<file path="src/rtl/mem_arb_pkg.sv">
// Shared types and width helpers for the round-robin memory arbiter.
package mem_arb_pkg;

    typedef enum logic [1:0] {
        IDLE,
        ACCESS,
        RESP
    } arb_state_t;

    function automatic int idx_w(input int n);
        return (n > 1) ? $clog2(n) : 1;
    endfunction

endpackage

</file>
<file path="src/rtl/memory_arbiter_rr_if.sv">
// Client and memory-side bundle of memory_arbiter_rr.
// grant_cnt_o exists only when ARB_STATS_EN is defined.
interface memory_arbiter_rr_if #(
    parameter int NUM_REQ = 3,
    parameter int ADDR_W  = 32,
    parameter int DATA_W  = 32
`ifdef ARB_STATS_EN
    , parameter int CNT_W = 16
`endif
);
    logic [NUM_REQ-1:0]        req_i;
    logic [NUM_REQ-1:0]        wen_i;
    logic [NUM_REQ*ADDR_W-1:0] addr_i;
    logic [NUM_REQ*DATA_W-1:0] wdata_i;
    logic [NUM_REQ-1:0]        done_o;
    logic [DATA_W-1:0]         rdata_o;
    logic                      busy_o;
    logic                      ram_ren_o;
    logic                      ram_wen_o;
    logic [ADDR_W-1:0]         ram_addr_o;
    logic [DATA_W-1:0]         ram_store_o;
    logic [DATA_W-1:0]         ram_load_i;
    logic                      ram_busy_i;
    logic                      tb_ctrl_i;
`ifdef ARB_STATS_EN
    logic [NUM_REQ*CNT_W-1:0]  grant_cnt_o;

    modport slave (
        input  req_i, wen_i, addr_i, wdata_i,
        input  ram_load_i, ram_busy_i, tb_ctrl_i,
        output done_o, rdata_o, busy_o,
        output ram_ren_o, ram_wen_o,
        output ram_addr_o, ram_store_o,
        output grant_cnt_o
    );

    modport master (
        output req_i, wen_i, addr_i, wdata_i,
        output ram_load_i, ram_busy_i, tb_ctrl_i,
        input  done_o, rdata_o, busy_o,
        input  ram_ren_o, ram_wen_o,
        input  ram_addr_o, ram_store_o,
        input  grant_cnt_o
    );
`else
    modport slave (
        input  req_i, wen_i, addr_i, wdata_i,
        input  ram_load_i, ram_busy_i, tb_ctrl_i,
        output done_o, rdata_o, busy_o,
        output ram_ren_o, ram_wen_o,
        output ram_addr_o, ram_store_o
    );

    modport master (
        output req_i, wen_i, addr_i, wdata_i,
        output ram_load_i, ram_busy_i, tb_ctrl_i,
        input  done_o, rdata_o, busy_o,
        input  ram_ren_o, ram_wen_o,
        input  ram_addr_o, ram_store_o
    );
`endif

endinterface

</file>
<file path="src/rtl/memory_arbiter_rr_picker.sv">
// Combinational round-robin picker: first set request
// at or above ptr_i, wrapping past the top channel.
module rr_picker #(
    parameter int NUM_REQ = 3,
    parameter int IDX_W   = 2
) (
    input  logic [NUM_REQ-1:0] req_i,
    input  logic [IDX_W-1:0]   ptr_i,
    output logic               valid_o,
    output logic [IDX_W-1:0]   idx_o
);

    int k;

    always_comb begin
        valid_o = 1'b0;
        idx_o   = '0;
        k       = 0;
        for (int i = 0; i < NUM_REQ; i++) begin
            k = int'(ptr_i) + i;
            if (k >= NUM_REQ) k = k - NUM_REQ;
            if (!valid_o && req_i[k[IDX_W-1:0]]) begin
                valid_o = 1'b1;
                idx_o   = k[IDX_W-1:0];
            end
        end
    end

endmodule

</file>
<file path="src/rtl/memory_arbiter_rr.sv">
// N-channel round-robin arbiter in front of single-ported main memory.
// Define ARB_STATS_EN to add saturating per-channel grant counters.
module memory_arbiter_rr
    import mem_arb_pkg::*;
#(
    parameter int NUM_REQ = 3,
    parameter int ADDR_W  = 32,
    parameter int DATA_W  = 32
`ifdef ARB_STATS_EN
    , parameter int CNT_W = 16
`endif
) (
    input  logic                CLK,
    input  logic                RST,
    memory_arbiter_rr_if.slave  bus
);

    localparam int IDX_W = idx_w(NUM_REQ);
    typedef logic [IDX_W-1:0] idx_t;

    arb_state_t        state_q, state_d;
    idx_t              ptr_q, ptr_d;
    idx_t              idx_q, idx_d;
    logic              wen_q, wen_d;
    logic [ADDR_W-1:0] addr_q, addr_d;
    logic [DATA_W-1:0] wdata_q, wdata_d;
    logic [DATA_W-1:0] rdata_q, rdata_d;

    logic              pick_vld;
    idx_t              pick_idx;
    logic [ADDR_W-1:0] addr_a  [NUM_REQ];
    logic [DATA_W-1:0] wdata_a [NUM_REQ];

    for (genvar g = 0; g < NUM_REQ; g++) begin : g_unpack
        assign addr_a[g]  = bus.addr_i[g*ADDR_W +: ADDR_W];
        assign wdata_a[g] = bus.wdata_i[g*DATA_W +: DATA_W];
    end

    rr_picker #(
        .NUM_REQ (NUM_REQ),
        .IDX_W   (IDX_W)
    ) u_pick (
        .req_i   (bus.req_i),
        .ptr_i   (ptr_q),
        .valid_o (pick_vld),
        .idx_o   (pick_idx)
    );

    always_comb begin
        state_d = state_q;
        ptr_d   = ptr_q;
        idx_d   = idx_q;
        wen_d   = wen_q;
        addr_d  = addr_q;
        wdata_d = wdata_q;
        rdata_d = rdata_q;
        unique case (state_q)
            IDLE: begin
                if (!bus.tb_ctrl_i && pick_vld) begin
                    idx_d   = pick_idx;
                    wen_d   = bus.wen_i[pick_idx];
                    addr_d  = addr_a[pick_idx];
                    wdata_d = wdata_a[pick_idx];
                    state_d = ACCESS;
                end
            end
            ACCESS: begin
                if (!bus.ram_busy_i) begin
                    rdata_d = wen_q ? '0 : bus.ram_load_i;
                    state_d = RESP;
                end
            end
            RESP: begin
                ptr_d   = (idx_q == idx_t'(NUM_REQ-1)) ? '0
                                                       : idx_q + 1'b1;
                state_d = IDLE;
            end
            default: state_d = IDLE;
        endcase
    end

    always_ff @(posedge CLK) begin
        if (RST) begin
            state_q <= IDLE;
            ptr_q   <= '0;
            idx_q   <= '0;
            wen_q   <= 1'b0;
            addr_q  <= '0;
            wdata_q <= '0;
            rdata_q <= '0;
        end else begin
            state_q <= state_d;
            ptr_q   <= ptr_d;
            idx_q   <= idx_d;
            wen_q   <= wen_d;
            addr_q  <= addr_d;
            wdata_q <= wdata_d;
            rdata_q <= rdata_d;
        end
    end

    // Memory strobes are decoded from state so they vanish on abandon.
    always_comb begin
        bus.done_o      = '0;
        bus.rdata_o     = '0;
        bus.busy_o      = (state_q != IDLE);
        bus.ram_ren_o   = 1'b0;
        bus.ram_wen_o   = 1'b0;
        bus.ram_addr_o  = '0;
        bus.ram_store_o = '0;
        if (state_q == ACCESS) begin
            bus.ram_ren_o   = ~wen_q;
            bus.ram_wen_o   = wen_q;
            bus.ram_addr_o  = addr_q;
            bus.ram_store_o = wdata_q;
        end
        if (state_q == RESP) begin
            bus.done_o[idx_q] = 1'b1;
            bus.rdata_o       = rdata_q;
        end
    end

`ifdef ARB_STATS_EN
    logic [CNT_W-1:0] cnt_q [NUM_REQ];
    logic [CNT_W-1:0] cnt_d [NUM_REQ];

    always_comb begin
        cnt_d = cnt_q;
        if (state_q == RESP && cnt_q[idx_q] != '1)
            cnt_d[idx_q] = cnt_q[idx_q] + 1'b1;
    end

    always_ff @(posedge CLK) begin
        if (RST) begin
            for (int i = 0; i < NUM_REQ; i++) cnt_q[i] <= '0;
        end else begin
            cnt_q <= cnt_d;
        end
    end

    for (genvar g = 0; g < NUM_REQ; g++) begin : g_cnt
        assign bus.grant_cnt_o[g*CNT_W +: CNT_W] = cnt_q[g];
    end
`endif

endmodule

</file>
<file path="src/flat_wrapper.sv">
// flat-port wrapper written by rule: the top's interface ports become plain ports
module memory_arbiter_rr_flat import mem_arb_pkg::*;
#(
    parameter int NUM_REQ = 3,
    parameter int ADDR_W  = 32,
    parameter int DATA_W  = 32

)
  (CLK, RST, bus_req_i, bus_wen_i, bus_addr_i, bus_wdata_i, bus_ram_load_i, bus_ram_busy_i, bus_tb_ctrl_i, bus_done_o, bus_rdata_o, bus_busy_o, bus_ram_ren_o, bus_ram_wen_o, bus_ram_addr_o, bus_ram_store_o);
  memory_arbiter_rr_if #(.NUM_REQ(NUM_REQ), .ADDR_W(ADDR_W), .DATA_W(DATA_W)) bus_i ();
  input  logic CLK;
  input  logic RST;
  input wire logic [$bits(bus_i.req_i)-1:0] bus_req_i;
  input wire logic [$bits(bus_i.wen_i)-1:0] bus_wen_i;
  input wire logic [$bits(bus_i.addr_i)-1:0] bus_addr_i;
  input wire logic [$bits(bus_i.wdata_i)-1:0] bus_wdata_i;
  input wire logic [$bits(bus_i.ram_load_i)-1:0] bus_ram_load_i;
  input wire logic [$bits(bus_i.ram_busy_i)-1:0] bus_ram_busy_i;
  input wire logic [$bits(bus_i.tb_ctrl_i)-1:0] bus_tb_ctrl_i;
  output wire logic [$bits(bus_i.done_o)-1:0] bus_done_o;
  output wire logic [$bits(bus_i.rdata_o)-1:0] bus_rdata_o;
  output wire logic [$bits(bus_i.busy_o)-1:0] bus_busy_o;
  output wire logic [$bits(bus_i.ram_ren_o)-1:0] bus_ram_ren_o;
  output wire logic [$bits(bus_i.ram_wen_o)-1:0] bus_ram_wen_o;
  output wire logic [$bits(bus_i.ram_addr_o)-1:0] bus_ram_addr_o;
  output wire logic [$bits(bus_i.ram_store_o)-1:0] bus_ram_store_o;
  assign bus_i.req_i = bus_req_i;
  assign bus_i.wen_i = bus_wen_i;
  assign bus_i.addr_i = bus_addr_i;
  assign bus_i.wdata_i = bus_wdata_i;
  assign bus_i.ram_load_i = bus_ram_load_i;
  assign bus_i.ram_busy_i = bus_ram_busy_i;
  assign bus_i.tb_ctrl_i = bus_tb_ctrl_i;
  assign bus_done_o = bus_i.done_o;
  assign bus_rdata_o = bus_i.rdata_o;
  assign bus_busy_o = bus_i.busy_o;
  assign bus_ram_ren_o = bus_i.ram_ren_o;
  assign bus_ram_wen_o = bus_i.ram_wen_o;
  assign bus_ram_addr_o = bus_i.ram_addr_o;
  assign bus_ram_store_o = bus_i.ram_store_o;
  memory_arbiter_rr #(.NUM_REQ(NUM_REQ), .ADDR_W(ADDR_W), .DATA_W(DATA_W)) u_core (.CLK(CLK), .RST(RST), .bus(bus_i));
endmodule
</file>
<file path="config.mk">
export PLATFORM = asap7
export DESIGN_NAME = memory_arbiter_rr_flat
export DESIGN_NICKNAME = d
export VERILOG_FILES = /design/src/rtl/mem_arb_pkg.sv /design/src/rtl/memory_arbiter_rr_if.sv /design/src/rtl/memory_arbiter_rr_picker.sv /design/src/rtl/memory_arbiter_rr.sv /design/src/flat_wrapper.sv
export SDC_FILE = /design/constraint.sdc
export NUM_CORES = 1
export LEC_CHECK = 0
export BUFFER_PORTS_ARGS = -buffer_cell BUFx2_ASAP7_75t_R
export CORE_MARGIN = 0.5
export CORE_UTILIZATION = 30
export CORNER = TC
export CTS_BUF_LIST = BUFx4_ASAP7_75t_R
export DETAILED_ROUTE_END_ITERATION = 6
export SETUP_SLACK_MARGIN = 10.0
export SLEW_MARGIN = 20
export SYNTH_ARGS = -nofsm -noshare
export SYNTH_HDL_FRONTEND = slang
export SYNTH_SLANG_ARGS = --single-unit
</file>
<file path="constraint.sdc">
# times in ps, capacitances in fF
create_clock -name CLK -period 235 [get_ports CLK]
set_input_delay 47 -clock CLK [delete_from_list [all_inputs] [get_ports CLK]]
set_output_delay 47 -clock CLK [all_outputs]
set_load 1 [all_outputs]
</file>
# Word-level counts from Yosys, hierarchy flattened

Index checks and enable logic that the tools add are counted.

Add/subtract/negate cells: 6
Reductions and logical operators: 12
$lt $le $gt $ge: 10
Multiplexer cells: 36
Equal/unequal tests: 5
Bitwise operators: 3

Operator list:

| operator                                                               | count |
|---|---|
| 32-bit 2-to-1 mux                                                      | 8 |
| 32-bit binary-select mux with 2-bit select                             | 2 |
| 2-bit 2-to-1 mux                                                       | 9 |
| 2-bit by 3-bit < comparator with 1-bit output (second input constant)  | 5 |
| 1-bit 2-to-1 mux                                                       | 10 |
| 1-bit binary-select mux with 2-bit select                              | 4 |
| 3-bit by 2-bit >= comparator with 1-bit output (second input constant) | 2 |
| 2-bit AND reduction                                                    | 3 |
| 2-bit subtractor (second input constant)                               | 3 |
| 2-bit == test (second input constant)                                  | 2 |
| 1-bit logical AND                                                      | 4 |
| 2-bit one-hot mux with 2 select lines                                  | 1 |
| 2-bit by 1-bit adder with 3-bit output (second input constant)         | 1 |
| 2-bit by 2-bit adder with 3-bit output (second input constant)         | 1 |
| 3-bit >= comparator (second input constant)                            | 1 |
| 1-bit logical NOT                                                      | 3 |
| 3-bit 2-to-1 mux                                                       | 1 |
| 2-bit inverter with 3-bit output                                       | 1 |
| 2-bit by 1-bit adder with 2-bit output (second input constant)         | 1 |
| 1-bit demux with 2-bit select                                          | 1 |
| 2-bit by 1-bit == test with 1-bit output (second input constant)       | 1 |
| 2-bit by 1-bit >= comparator with 1-bit output (second input constant) | 1 |
| 2-bit >= comparator (second input constant)                            | 1 |
| 2-bit logical NOT                                                      | 1 |
| 4 further kinds                                                        | 5 |

Register bits after elaboration: 103
Output and inout port bits: 102
Input port bits: 234
Word-level logic and storage cells: 79

# Depth between registers and ports, before layout

Gate-level depths: netlist (run 1).

Word-level depth: 15
Gate-level depth with buffers: 7

# Hierarchy

Synthesis (run 1) repeated with hierarchy kept, for this count alone.

Cells, all modules: 744
Area, all modules: 88.486 µm²

By module, submodules not included:

| module            | times used | area an instance (µm²) | cells an instance | seq. area each (µm²) |
|---|---|---|---|---|
| memory_arbiter_rr | 1          | 87.626                 | 735               | 30.035 |
| rr_picker         | 1          | 0.860                  | 9                 | 0.000 |

# Worst setup path after synthesis (run 1)

OpenSTA, ideal clock, no wires.

Path type: register -> register
Start point: reg u_core.state_q[0]
End point: reg u_core.wdata_q[10]
Library setup time: 17.5 ps
Data arrival time: 234.9 ps
Stages on the path, launching flop included: 8
Slack: -17.4 ps
Buffers on the path: 3
Required time: 217.5 ps
Cells stage by stage: DFFHQNx1 -> BUFx6f -> AND4x2 -> BUFx6f -> BUFx6f -> AND3x1 -> AO32x1 -> AO21x2

Longest elaborated chain between the ends: 2

RTL lines:

| item                          | RTL line                | source |
|---|---|---|
| start: declaration            | memory_arbiter_rr.sv:21 | `arb_state_t state_q, state_d;` |
| start signal: assignment      | memory_arbiter_rr.sv:92 | `state_q <= state_d;` |
| 2-bit logical NOT             | memory_arbiter_rr.sv:57 | `unique case (state_q)` |
| 2-bit AND reduction (no line) | --                      |  |
| end signal: assignment        | memory_arbiter_rr.sv:97 | `wdata_q <= wdata_d;` |
| end: declaration              | memory_arbiter_rr.sv:26 | `logic [DATA_W-1:0] wdata_q, wdata_d;` |

Every way passes these cells.
A chain may end at the register's enable or synchronous reset.

# Final worst setup path (run 1)

Start point: reg u_core.state_q[0]
End point: out bus_done_o[0]

Longest elaborated chain between the ends: 2

RTL lines:

| item             | RTL line                 | source |
|---|---|---|
| 2-bit == test    | memory_arbiter_rr.sv:117 | `if (state_q == RESP) begin` |
| 3-bit 2-to-1 mux | memory_arbiter_rr.sv:117 |  |
| end: declaration | flat_wrapper.sv:20       | `output wire logic [$bits(bus_i.done_o)-1:0] bus_done_o;` |

Every way passes these cells.

==> flow_metrics.env, run 1 <==
export IMPL_crit_cells=5
export IMPL_finalCritPeriodShare_pct=128
export IMPL_final_instance_count_excl_fill=1297
export IMPL_crit_start="u_core.state_q[0]"
export IMPL_r2r_slack_ps=-55
export IMPL_routed_wl_um=3060
export IMPL_vias_per_cell=7.05
export IMPL_cts_buffers=9
export IMPL_p_per_area_mw_per_mm2=9540
export IMPL_hold_path_class="in2reg"
export IMPL_cts_hold_buf=0
export IMPL_critPathBufInv=3
export IMPL_crit_path_start_kind="register"
export IMPL_rows=65
export IMPL_core_um2=311
export IMPL_finClkSkew_ps=5.51
export IMPL_hold_path_startpoint="bus_ram_load_i[23]"
export IMPL_drcViolationCount=0
export IMPL_slew_viol_final=0
export IMPL_grt_overflow_total=0
export IMPL_pin_count=336
export IMPL_place_area_um2=121
export IMPL_clock_path_buffers=2
export IMPL_r2r_start="u_core.state_q[0]"
export IMPL_cpMostUsedCell="BUFx3"
export IMPL_endpoint_kind="primary output"
export IMPL_area_growth_synth_to_final_pct=40.2
export IMPL_syn_cell_area_um2=94.7
export IMPL_grt_max_degree=48
export IMPL_syn_avg_cell_area_um2=0.115
export IMPL_p_leak_nw=140
export IMPL_rsz0062_at_grt="yes"
export IMPL_synthesis_instances=824
export IMPL_cts_tree="done"
export IMPL_port_buffers=335
export IMPL_slowest_stage="DFFHQNx2"
export IMPL_die_area_um2=352
export IMPL_cts_sinks=103
export IMPL_yosysTopAreaCell="DFFHQNx1"
export IMPL_grt_usage_pct=9.79
export IMPL_htreeDepth=3
export IMPL_cap_viol_max_count=0
export IMPL_period_needed_ps=301
export IMPL_slowest_delay_ps=74
export IMPL_drt_initial_drc_count=259
export IMPL_outcome="finished, violations left"
export IMPL_wl_per_cell_um=2.36
export IMPL_final_hold_viol_count=0
export IMPL_fin_area_um2=133
export IMPL_violations="negative setup slack"
export IMPL_path_max_fanout=4
export IMPL_synth_most_common_cell="AND3x1"
export IMPL_ys_warnings_count=1
export IMPL_antenna_left=0
export IMPL_ys_async_sr_fraction_pct=0
export IMPL_grt_pass1_wl_um=4310
export IMPL_drt_pass1_iterations=4
export IMPL_fin_util_pct=42.7
export IMPL_worstRegToRegCells=8
export IMPL_cts_root_buf="BUFx4"
export IMPL_cp_top_family="flip-flops"
export IMPL_dp_hpwl_um=2060
export IMPL_n_antenna_cell=0
export IMPL_postLayoutSetupSlackWorst_ps=-66.3
export IMPL_initial_core_util_pct=30.5
export IMPL_relSlewSlack_pct=75.6
export IMPL_setup_tns_ps=-10291
export IMPL_ys_seq_area_share_pct=31.7
export IMPL_drive_above_1_share_pct=52.4
export IMPL_clkTransAtPathRegs_ps=34
export IMPL_maxClockFrequency_ghz=3.32
export IMPL_routabilityCongestion=0.554
export IMPL_synth_top_area_share_pct=31.7
export IMPL_setup_viol=202
export IMPL_min_path_cells=3
export IMPL_grt_pass1_vias=8443
export IMPL_synth_fp_nets=1058
export IMPL_synthFlopType="DFFHQNx1"
export IMPL_die_y_um=18.8
export IMPL_worst_slew_pin_slew_ps=78.0
export IMPL_vdd_ir_drop_max_uv=2350
export IMPL_synth_area_leaders="DFFHQNx1 32%, AND3x1 16%, AO22x1 14%, AND2x2 9.2%, AO32x1 8.0%"
export IMPL_die_x_um=18.8
export IMPL_worstSkewPairLatency_ps=69
export IMPL_synthDistinctLibCells=22
export IMPL_crit_type="reg2out"
export IMPL_yosys_top_cells_count="168 x AND3x1, 107 x INVx1, 103 x DFFHQNx1"
export IMPL_arrival_ps=254
export IMPL_ys_ff_latch=103
export IMPL_placed_cells_incl_taps=1237
export IMPL_fin_nets=1396
export IMPL_worst_ep_required_time_ps=188
export IMPL_num_vias=9144
export IMPL_crit_chain="BUFx3, BUFx6f, AND2x4, AND3x1, BUFx3"
[area by class of cell]
cell class	count	area (um^2)
clock buffer	9	0.919
clock inverter	7	0.904
fill	1665	178
inverter	108	4.91
multi-input combinational	518	53.0
sequential	103	30.1
tap	130	3.79
timing repair buffer	422	39.2
[sequential cells by signal, summed over array words and instances (netlist names)]
| name | flops |
|---|---|
| u_core.state_q | 2 |
| u_core.rdata_q | 32 |
| u_core.wen_q | 1 |
| u_core.wdata_q | 32 |
| u_core.ptr_q | 2 |
| u_core.addr_q | 32 |
| u_core.idx_q | 2 |
[kinds of logic after synthesis]
family / synth area share (%)
and+or+nand+nor: 26.1
AOI/OAI and AO/OA: 29.1
buffers and inverters: 13.2
DFF: 31.7
[repair_timing]
| action | 4_1_cts | 5_1_grt |
|---|---|---|
| gates cloned | 10 | 11 |
| pin swaps | 10 | 45 |
| endpoints found under the setup margin | 200 | 204 |
| resized for setup | 99 | 108 |
| setup buffers | 9 | 15 |
[layer usage]
layer	vias up	GRT usage, %	wire length, um
M4	212	3.91	350
M5	0	3.23	169
M3	683	18.2	1370
M1	3589	-	-
M7	-	0	0
M6	0	0	0
M2	4660	22.7	1170
[worst min-delay path: cells and delay by family]
family | cells | cell delay (ps)
compound gates | 1 | 17
buf+inv | 1 | 15
simple gates | 1 | 18
[worst paths after layout]
| path | end |
|---|---|
| worst min-delay path | u_core.rdata_q[23] |
| worst max-delay path | bus_done_o[0] |
| worst max register to register | u_core.rdata_q[10] |
| worst min register to register | u_core.rdata_q[1] |
[per-stage QoR]
step                hold slack (ps)  power (mW)  worst slack (ps)
detailed placement             81.0       0.935             -24.5
finish                         7.39        1.27             -66.3
global placement               80.9       0.936             -24.2
floorplan                      44.2       0.836             -15.9
CTS                            4.90        1.25             -72.8
global route                   1.33        1.31             -78.0
[cells in the final DEF (no fill, tap or decap), drive strengths merged]
| cell | count |
|---|---|
| OR3 | 3 |
| NOR2 | 3 |
| DFFHQN | 103 |
| NOR3 | 1 |
| AND3 | 168 |
| OA21 | 7 |
| AO32 | 65 |
| INV | 114 |
| NAND2 | 3 |
| AO22 | 98 |
| BUF | 431 |
| AND2 | 100 |
| AO21 | 67 |
| OR2 | 1 |
| AND4 | 1 |
| CKINVDC | 1 |
| AO221 | 1 |
[power by group]
part,total [mW],switching (mW),internal [mW]
Sequential,0.577,0.0103,0.567
Combinational,0.399,0.173,0.225
Clock,0.292,0.204,0.0878
Note: power is estimated with default switching activity, not from simulation.
==> run 2, diff against run 1 <==
--- a/config.mk
+++ b/config.mk
@@ -11,6 +11,7 @@
 export CORNER = TC
 export CTS_BUF_LIST = BUFx4_ASAP7_75t_R
 export DETAILED_ROUTE_END_ITERATION = 6
+export PLACE_DENSITY = 0.68
 export SETUP_SLACK_MARGIN = 10.0
 export SLEW_MARGIN = 20
 export SYNTH_ARGS = -nofsm -noshare
==> run 2 against run 1 <==
Compared with the run above:
- the flow still finishes with violations (negative setup slack)
- global-route usage increased by 0.94 points
- die area unchanged
- count of clock-buffer cells in the layout unchanged
- critical endpoint is now bus_ram_addr_o[19]
- clock power decreased by 4%
- sequential share of layout area down 0.65 points
- register-to-register slack worse by 12 ps
- design area increased by 2.9%
- largest power group unchanged
- worst hold slack improved by 0.60 ps
- first-iteration DRC count is 21% lower
- highest routed layer unchanged
- power rose by 2.5%
- maximum frequency fell by 0.75%
==> flow_metrics.env, run 2 (synthesis gave the netlist of run 1 again) <==
export IMPL_maxClockFrequency_ghz=3.29
export IMPL_p_leak_nw=147
export IMPL_grt_max_degree=53
export IMPL_finClkSkew_ps=5.85
export IMPL_vias_per_cell=7.22
export IMPL_final_common_cell="BUFx2"
export IMPL_vdd_ir_drop_max_uv=3000
export IMPL_cts_tree="done"
export IMPL_routabilityCongestion=0.578
export IMPL_wl_per_cell_um=2.46
export IMPL_violations="negative setup slack"
export IMPL_outcome="finished, violations left"
export IMPL_fin_util_pct=44.0
export IMPL_die_x_um=18.8
export IMPL_critPathBufInv=4
export IMPL_combPwrFrac_pct=34.2
export IMPL_rows=65
export IMPL_reg_top3="u_core.addr_q (32), u_core.rdata_q (32), u_core.wdata_q (32)"
export IMPL_clock_path_buffers=2
export IMPL_hold_path_class="in2reg"
export IMPL_worst_ep_required_time_ps=188
export IMPL_final_hold_viol_count=0
export IMPL_use_m2_pct=25.0
export IMPL_dp_hpwl_um=2060
export IMPL_grt_pass1_wl_um=4640
export IMPL_slowest_stage="DFFHQNx1"
export IMPL_finalCritPeriodShare_pct=129
export IMPL_busiest_layer="M2"
export IMPL_endpoint_kind="primary output"
export IMPL_pin_count=336
export IMPL_cts_root_buf="BUFx4"
export IMPL_dp_slack_ps=-28.8
export IMPL_final_cell_mix="253 x BUFx2, 166 x AND3x1, 104 x INVx1, 103 x BUFx3, 102 x DFFHQNx1"
export IMPL_drt_pass1_iterations=4
export IMPL_clockPowerShare_pct=21.4
export IMPL_p_per_area_mw_per_mm2=9510
export IMPL_p_switching_mw=0.391
export IMPL_intPower_mw=0.908
export IMPL_drive_above_1_share_pct=53.3
export IMPL_crit_path_start_kind="register"
export IMPL_drt_initial_drc_count=205
export IMPL_grt_overflow_total=0
export IMPL_routed_wl_um=3230
export IMPL_n_fill_cell=1617
export IMPL_slowest_delay_ps=68
export IMPL_setup_viol=202
export IMPL_seqPwrFrac_pct=44.4
export IMPL_placed_cells_incl_taps=1237
export IMPL_grt_pass1_vias=8826
export IMPL_final_instance_count_excl_fill=1313
export IMPL_die_y_um=18.8
export IMPL_cts_sinks=103
export IMPL_relSlewSlack_pct=77.6
export IMPL_htreeDepth=3
export IMPL_crit_chain="BUFx6f, INVx8, BUFx12f, AND3x1, BUFx3"
export IMPL_grt_usage_pct=10.7
export IMPL_worst_slew_pin_slew_ps=71.6
export IMPL_cap_viol_max_count=0
export IMPL_initial_core_util_pct=30.5
export IMPL_m4_usage_pct=3.19
export IMPL_num_vias=9481
export IMPL_multi_input_area_um2=53.1
export IMPL_fin_nets=1412
export IMPL_period_needed_ps=304
export IMPL_crit_type="reg2out"
export IMPL_slew_viol_final=0
export IMPL_area_growth_synth_to_final_pct=44.3
export IMPL_cp_top_family="buffers and inverters"
export IMPL_rsz0062_at_grt="yes"
export IMPL_worstSkewPairLatency_ps=70
export IMPL_port_buffers=335
export IMPL_drcViolationCount=0
export IMPL_antenna_left=0
export IMPL_arrival_ps=257
export IMPL_regArea_um2=30.0
export IMPL_cts_buffers=9
export IMPL_path_max_fanout=8
export IMPL_core_um2=311
export IMPL_clkTransAtPathRegs_ps=34
export IMPL_postLayoutSetupSlackWorst_ps=-68.6
export IMPL_use_m3_pct=20.3
export IMPL_die_area_um2=352
export IMPL_n_antenna_cell=0
export IMPL_power_switching_fraction_pct=30.1
## run 2: cell types whose count changed in the layout (fill, tap and decap cells not counted), moves of 2 or more
cell and delta:
BUFx2 -9, BUFx16f +3, AO22x1 -2, BUFx6f +4
BUFx3 +9, BUFx12f +7, AO22x2 +2
## run 2: power groups by stage
stage	Sequential [mW]	Clock [mW]	Combinational (mW)
3_3_place_gp	0.600	0	0.333
4_1_cts	0.577	0.284	0.433
6_report	0.577	0.279	0.444
3_5_place_dp	0.600	0	0.335
5_1_grt	0.578	0.299	0.463
2_1_floorplan	0.599	0	0.237
## run 2: layer usage
layer / vias up / wire [um]
M6: 0 / 0
M7: - / 0
M4: 225 / 367
M5: 0 / 208
M2: 4887 / 1200
M1: 3621 / -
M3: 748 / 1450
## run 2: path summary, 6_finish.rpt
kind                            cells after the start  slack, ps               start                 end
worst min-delay path                                3          8  bus_ram_load_i[22]  u_core.rdata_q[22]
worst max register to register                      9        -67   u_core.state_q[0]  u_core.rdata_q[28]
worst max-delay path                                5        -69   u_core.state_q[0]  bus_ram_addr_o[19]
worst min register to register                      3         82  u_core.rdata_q[15]  u_core.rdata_q[15]
## run 2: worst register-to-register path, delay by kind of cell (launching register included)
family / cells / stage delay [ps]
and+or+nand+nor: 3 / 84
DFF: 1 / 68
buffers and inverters: 5 / 115
AOI/OAI and AO/OA: 1 / 24
## run 2: area by class of cell
| type | instances | area share (%) |
|---|---|---|
| Multi-Input combinational cell | 518 | 38.9 |
| Timing Repair Buffer | 437 | 31.4 |
| Sequential cell | 103 | 22.0 |
| Inverter | 108 | 3.58 |
| Tap cell | 130 | 2.77 |
| Clock buffer | 9 | 0.672 |
| Clock inverter | 7 | 0.576 |
| Timing Repair inverter | 1 | 0.107 |
## run 2: repair_timing
action,4_1_cts,5_1_grt
gates cloned,32,3
hold buffers,1,0
setup buffers,24,1
setup endpoints to repair,202,205
hold endpoints to repair,2,0
pin swaps,7,3
resized for setup,193,63
## run 2: metrics by stage
stage                     hold WS [ps]  total power [mW]  TNS (ps)  cell area [um^2]
after floorplan                   44.2             0.836      -669              95.4
after global placement            68.4             0.933     -2982               121
after detailed placement          68.4             0.935     -2994               121
after CTS                         5.57              1.29    -12006               135
after global routing              1.38              1.34    -14232               137
final                             8.00              1.30    -12148               137
==> run 3, diff against run 2 <==
--- a/config.mk
+++ b/config.mk
@@ -11,7 +11,7 @@
 export CORNER = TC
 export CTS_BUF_LIST = BUFx4_ASAP7_75t_R
 export DETAILED_ROUTE_END_ITERATION = 6
-export PLACE_DENSITY = 0.68
+export PLACE_DENSITY = 0.65
 export SETUP_SLACK_MARGIN = 10.0
 export SLEW_MARGIN = 20
 export SYNTH_ARGS = -nofsm -noshare
==> run 3 against run 2 <==
Compared with the run above:
- the flow still finishes with violations (negative setup slack)
- worst hold slack worse by 3.0 ps
- largest power group unchanged
- non-clock buffer count increased by 19
- combinational power is 12% higher
- highest routed layer unchanged
- critical endpoint is now bus_done_o[1]
- clock power up 8.2%
==> flow_metrics.env, run 3 (synthesis gave the netlist of run 1 again) <==
export IMPL_antenna_left=0
export IMPL_grt_overflow_total=0
export IMPL_violations="negative setup slack"
export IMPL_cts_buffers=9
export IMPL_hold_path_startpoint="bus_ram_load_i[22]"
export IMPL_grt_pass1_vias=8889
export IMPL_core_um2=311
export IMPL_fin_area_um2=146
export IMPL_clkTransAtPathRegs_ps=37
export IMPL_cts_hold_buf=0
export IMPL_rsz0062_at_grt="yes"
export IMPL_cap_viol_max_count=0
export IMPL_pin_count=336
export IMPL_wl_per_cell_um=2.65
export IMPL_worstRegToRegCells=8
export IMPL_routed_wl_um=3530
export IMPL_n_antenna_cell=0
export IMPL_whs_ps=4.95
export IMPL_worst_slew_pin_slew_ps=63.6
export IMPL_setup_viol=200
export IMPL_final_common_cell="BUFx2"
export IMPL_p_per_area_mw_per_mm2=9420
export IMPL_grt_pass1_wl_um=4860
export IMPL_setup_tns_ps=-9180
export IMPL_die_y_um=18.8
export IMPL_cts_root_buf="BUFx4"
export IMPL_dp_slack_ps=-28.1
export IMPL_fin_util_pct=47.0
export IMPL_r2r_start="u_core.ptr_q[1]"
export IMPL_p_leak_nw=165
export IMPL_r2r_end="u_core.wdata_q[29]"
export IMPL_critPathBufInv=3
export IMPL_slowest_delay_ps=76
export IMPL_drive_above_1_share_pct=58.5
export IMPL_hold_path_class="in2reg"
export IMPL_die_area_um2=352
export IMPL_port_buffers=335
export IMPL_cts_sinks=103
export IMPL_final_cell_mix="261 x BUFx2, 167 x AND3x1, 104 x INVx1, 102 x DFFHQNx1, 94 x BUFx3"
export IMPL_hold_path_end="u_core.rdata_q[22]"
export IMPL_die_x_um=18.8
export IMPL_maxClockFrequency_ghz=3.29
export IMPL_dp_hpwl_um=2060
export IMPL_worst_ep_required_time_ps=188
export IMPL_reg_top3="u_core.addr_q (32), u_core.rdata_q (32), u_core.wdata_q (32)"
export IMPL_period_needed_ps=304
export IMPL_drcViolationCount=0
export IMPL_place_area_um2=121
export IMPL_vias_per_cell=7.30
export IMPL_path_max_fanout=6
export IMPL_n_fill_cell=1588
export IMPL_finClkSkew_ps=5.47
export IMPL_fin_nets=1430
export IMPL_drt_pass1_iterations=4
export IMPL_grt_usage_pct=11.5
export IMPL_drt_initial_drc_count=279
export IMPL_relSlewSlack_pct=80.1
export IMPL_cp_top_family="flip-flops"
export IMPL_r2r_slack_ps=-39
export IMPL_endpoint_kind="primary output"
export IMPL_clock_path_buffers=2
export IMPL_min_path_cells=3
export IMPL_cts_tree="done"
export IMPL_outcome="finished, violations left"
export IMPL_arrival_ps=257
export IMPL_final_hold_viol_count=0
export IMPL_slowest_stage="DFFHQNx2"
export IMPL_grt_max_degree=38
export IMPL_postLayoutSetupSlackWorst_ps=-69.0
export IMPL_slew_viol_final=0
export IMPL_crit_chain="BUFx6f, INVx6, AND2x4, AND3x1, BUFx3"
export IMPL_crit_path_start_kind="register"
export IMPL_htreeDepth=3
export IMPL_worstSkewPairLatency_ps=70
export IMPL_routabilityCongestion=0.576
export IMPL_crit_type="reg2out"
export IMPL_initial_core_util_pct=30.5
export IMPL_finalCritPeriodShare_pct=129
export IMPL_num_vias=9718
export IMPL_rows=65
export IMPL_area_growth_synth_to_final_pct=54.2
export IMPL_vdd_ir_drop_max_uv=2940
==> run 3: cell count changes in the layout (fill, tap and decap cells not counted), sizes merged <==
cell  before  now
BUF      446  465
INV      115  114
==> run 3: cell type report <==
cell class	instances	area, um^2	area share (%)
clock buffers	9	0.919	0.629
clock inverters	7	0.977	0.669
inverters	108	4.94	3.38
multi-input cells	518	57.4	39.3
flip-flops and latches	103	30.0	20.6
well taps	130	3.79	2.60
repair buffers	456	48.0	32.8
==> run 3: report_power, final <==
| part | total (mW) | switching, mW | internal, mW |
|---|---|---|---|
| combinational | 0.498 | 0.205 | 0.292 |
| sequential | 0.576 | 0.0101 | 0.566 |
| clock | 0.302 | 0.212 | 0.0903 |
==> run 3: how the worst max path moves through the flow <==
stage	from	endpoint	slack (ps)	depth (start not counted)
floorplan	u_core.state_q[0]	u_core.wdata_q[10]	-16	7
global placement	bus_req_i[0]	u_core.addr_q[1]	-25	7
detailed placement	bus_req_i[0]	u_core.addr_q[25]	-28	7
CTS	u_core.state_q[1]	bus_ram_store_o[0]	-70	3
global route	u_core.state_q[1]	bus_rdata_o[7]	-76	5
finish	u_core.state_q[1]	bus_done_o[1]	-69	5
==> run 3: through the flow <==
stage	std cells	power [mW]
2_1_floorplan	824	0.836
3_3_place_gp	1236	0.938
3_5_place_dp	1236	0.939
4_1_cts	1323	1.33
5_1_grt	1331	1.41
6_report	1331	1.38
==> run 3: worst min-delay path, stage by stage <==
cell    delay, ps
BUFx2          15
AO22x2         17
AND2x2         17
==> run 3: timing repair <==
item	in CTS	in global routing
pin swaps	53	79
setup buffers	27	2
setup endpoints to repair	200	204
gates cloned	44	8
resized for setup	214	187
==> run 3: layer usage <==
layer | wire, um | vias up | track usage [%]
M3 | 1610 | 829 | 22.0
M5 | 212 | 0 | 3.79
M2 | 1280 | 5020 | 26.2
M4 | 419 | 212 | 4.14
M1 | - | 3657 | -
M7 | 0 | - | 0
M6 | 0 | 0 | 0
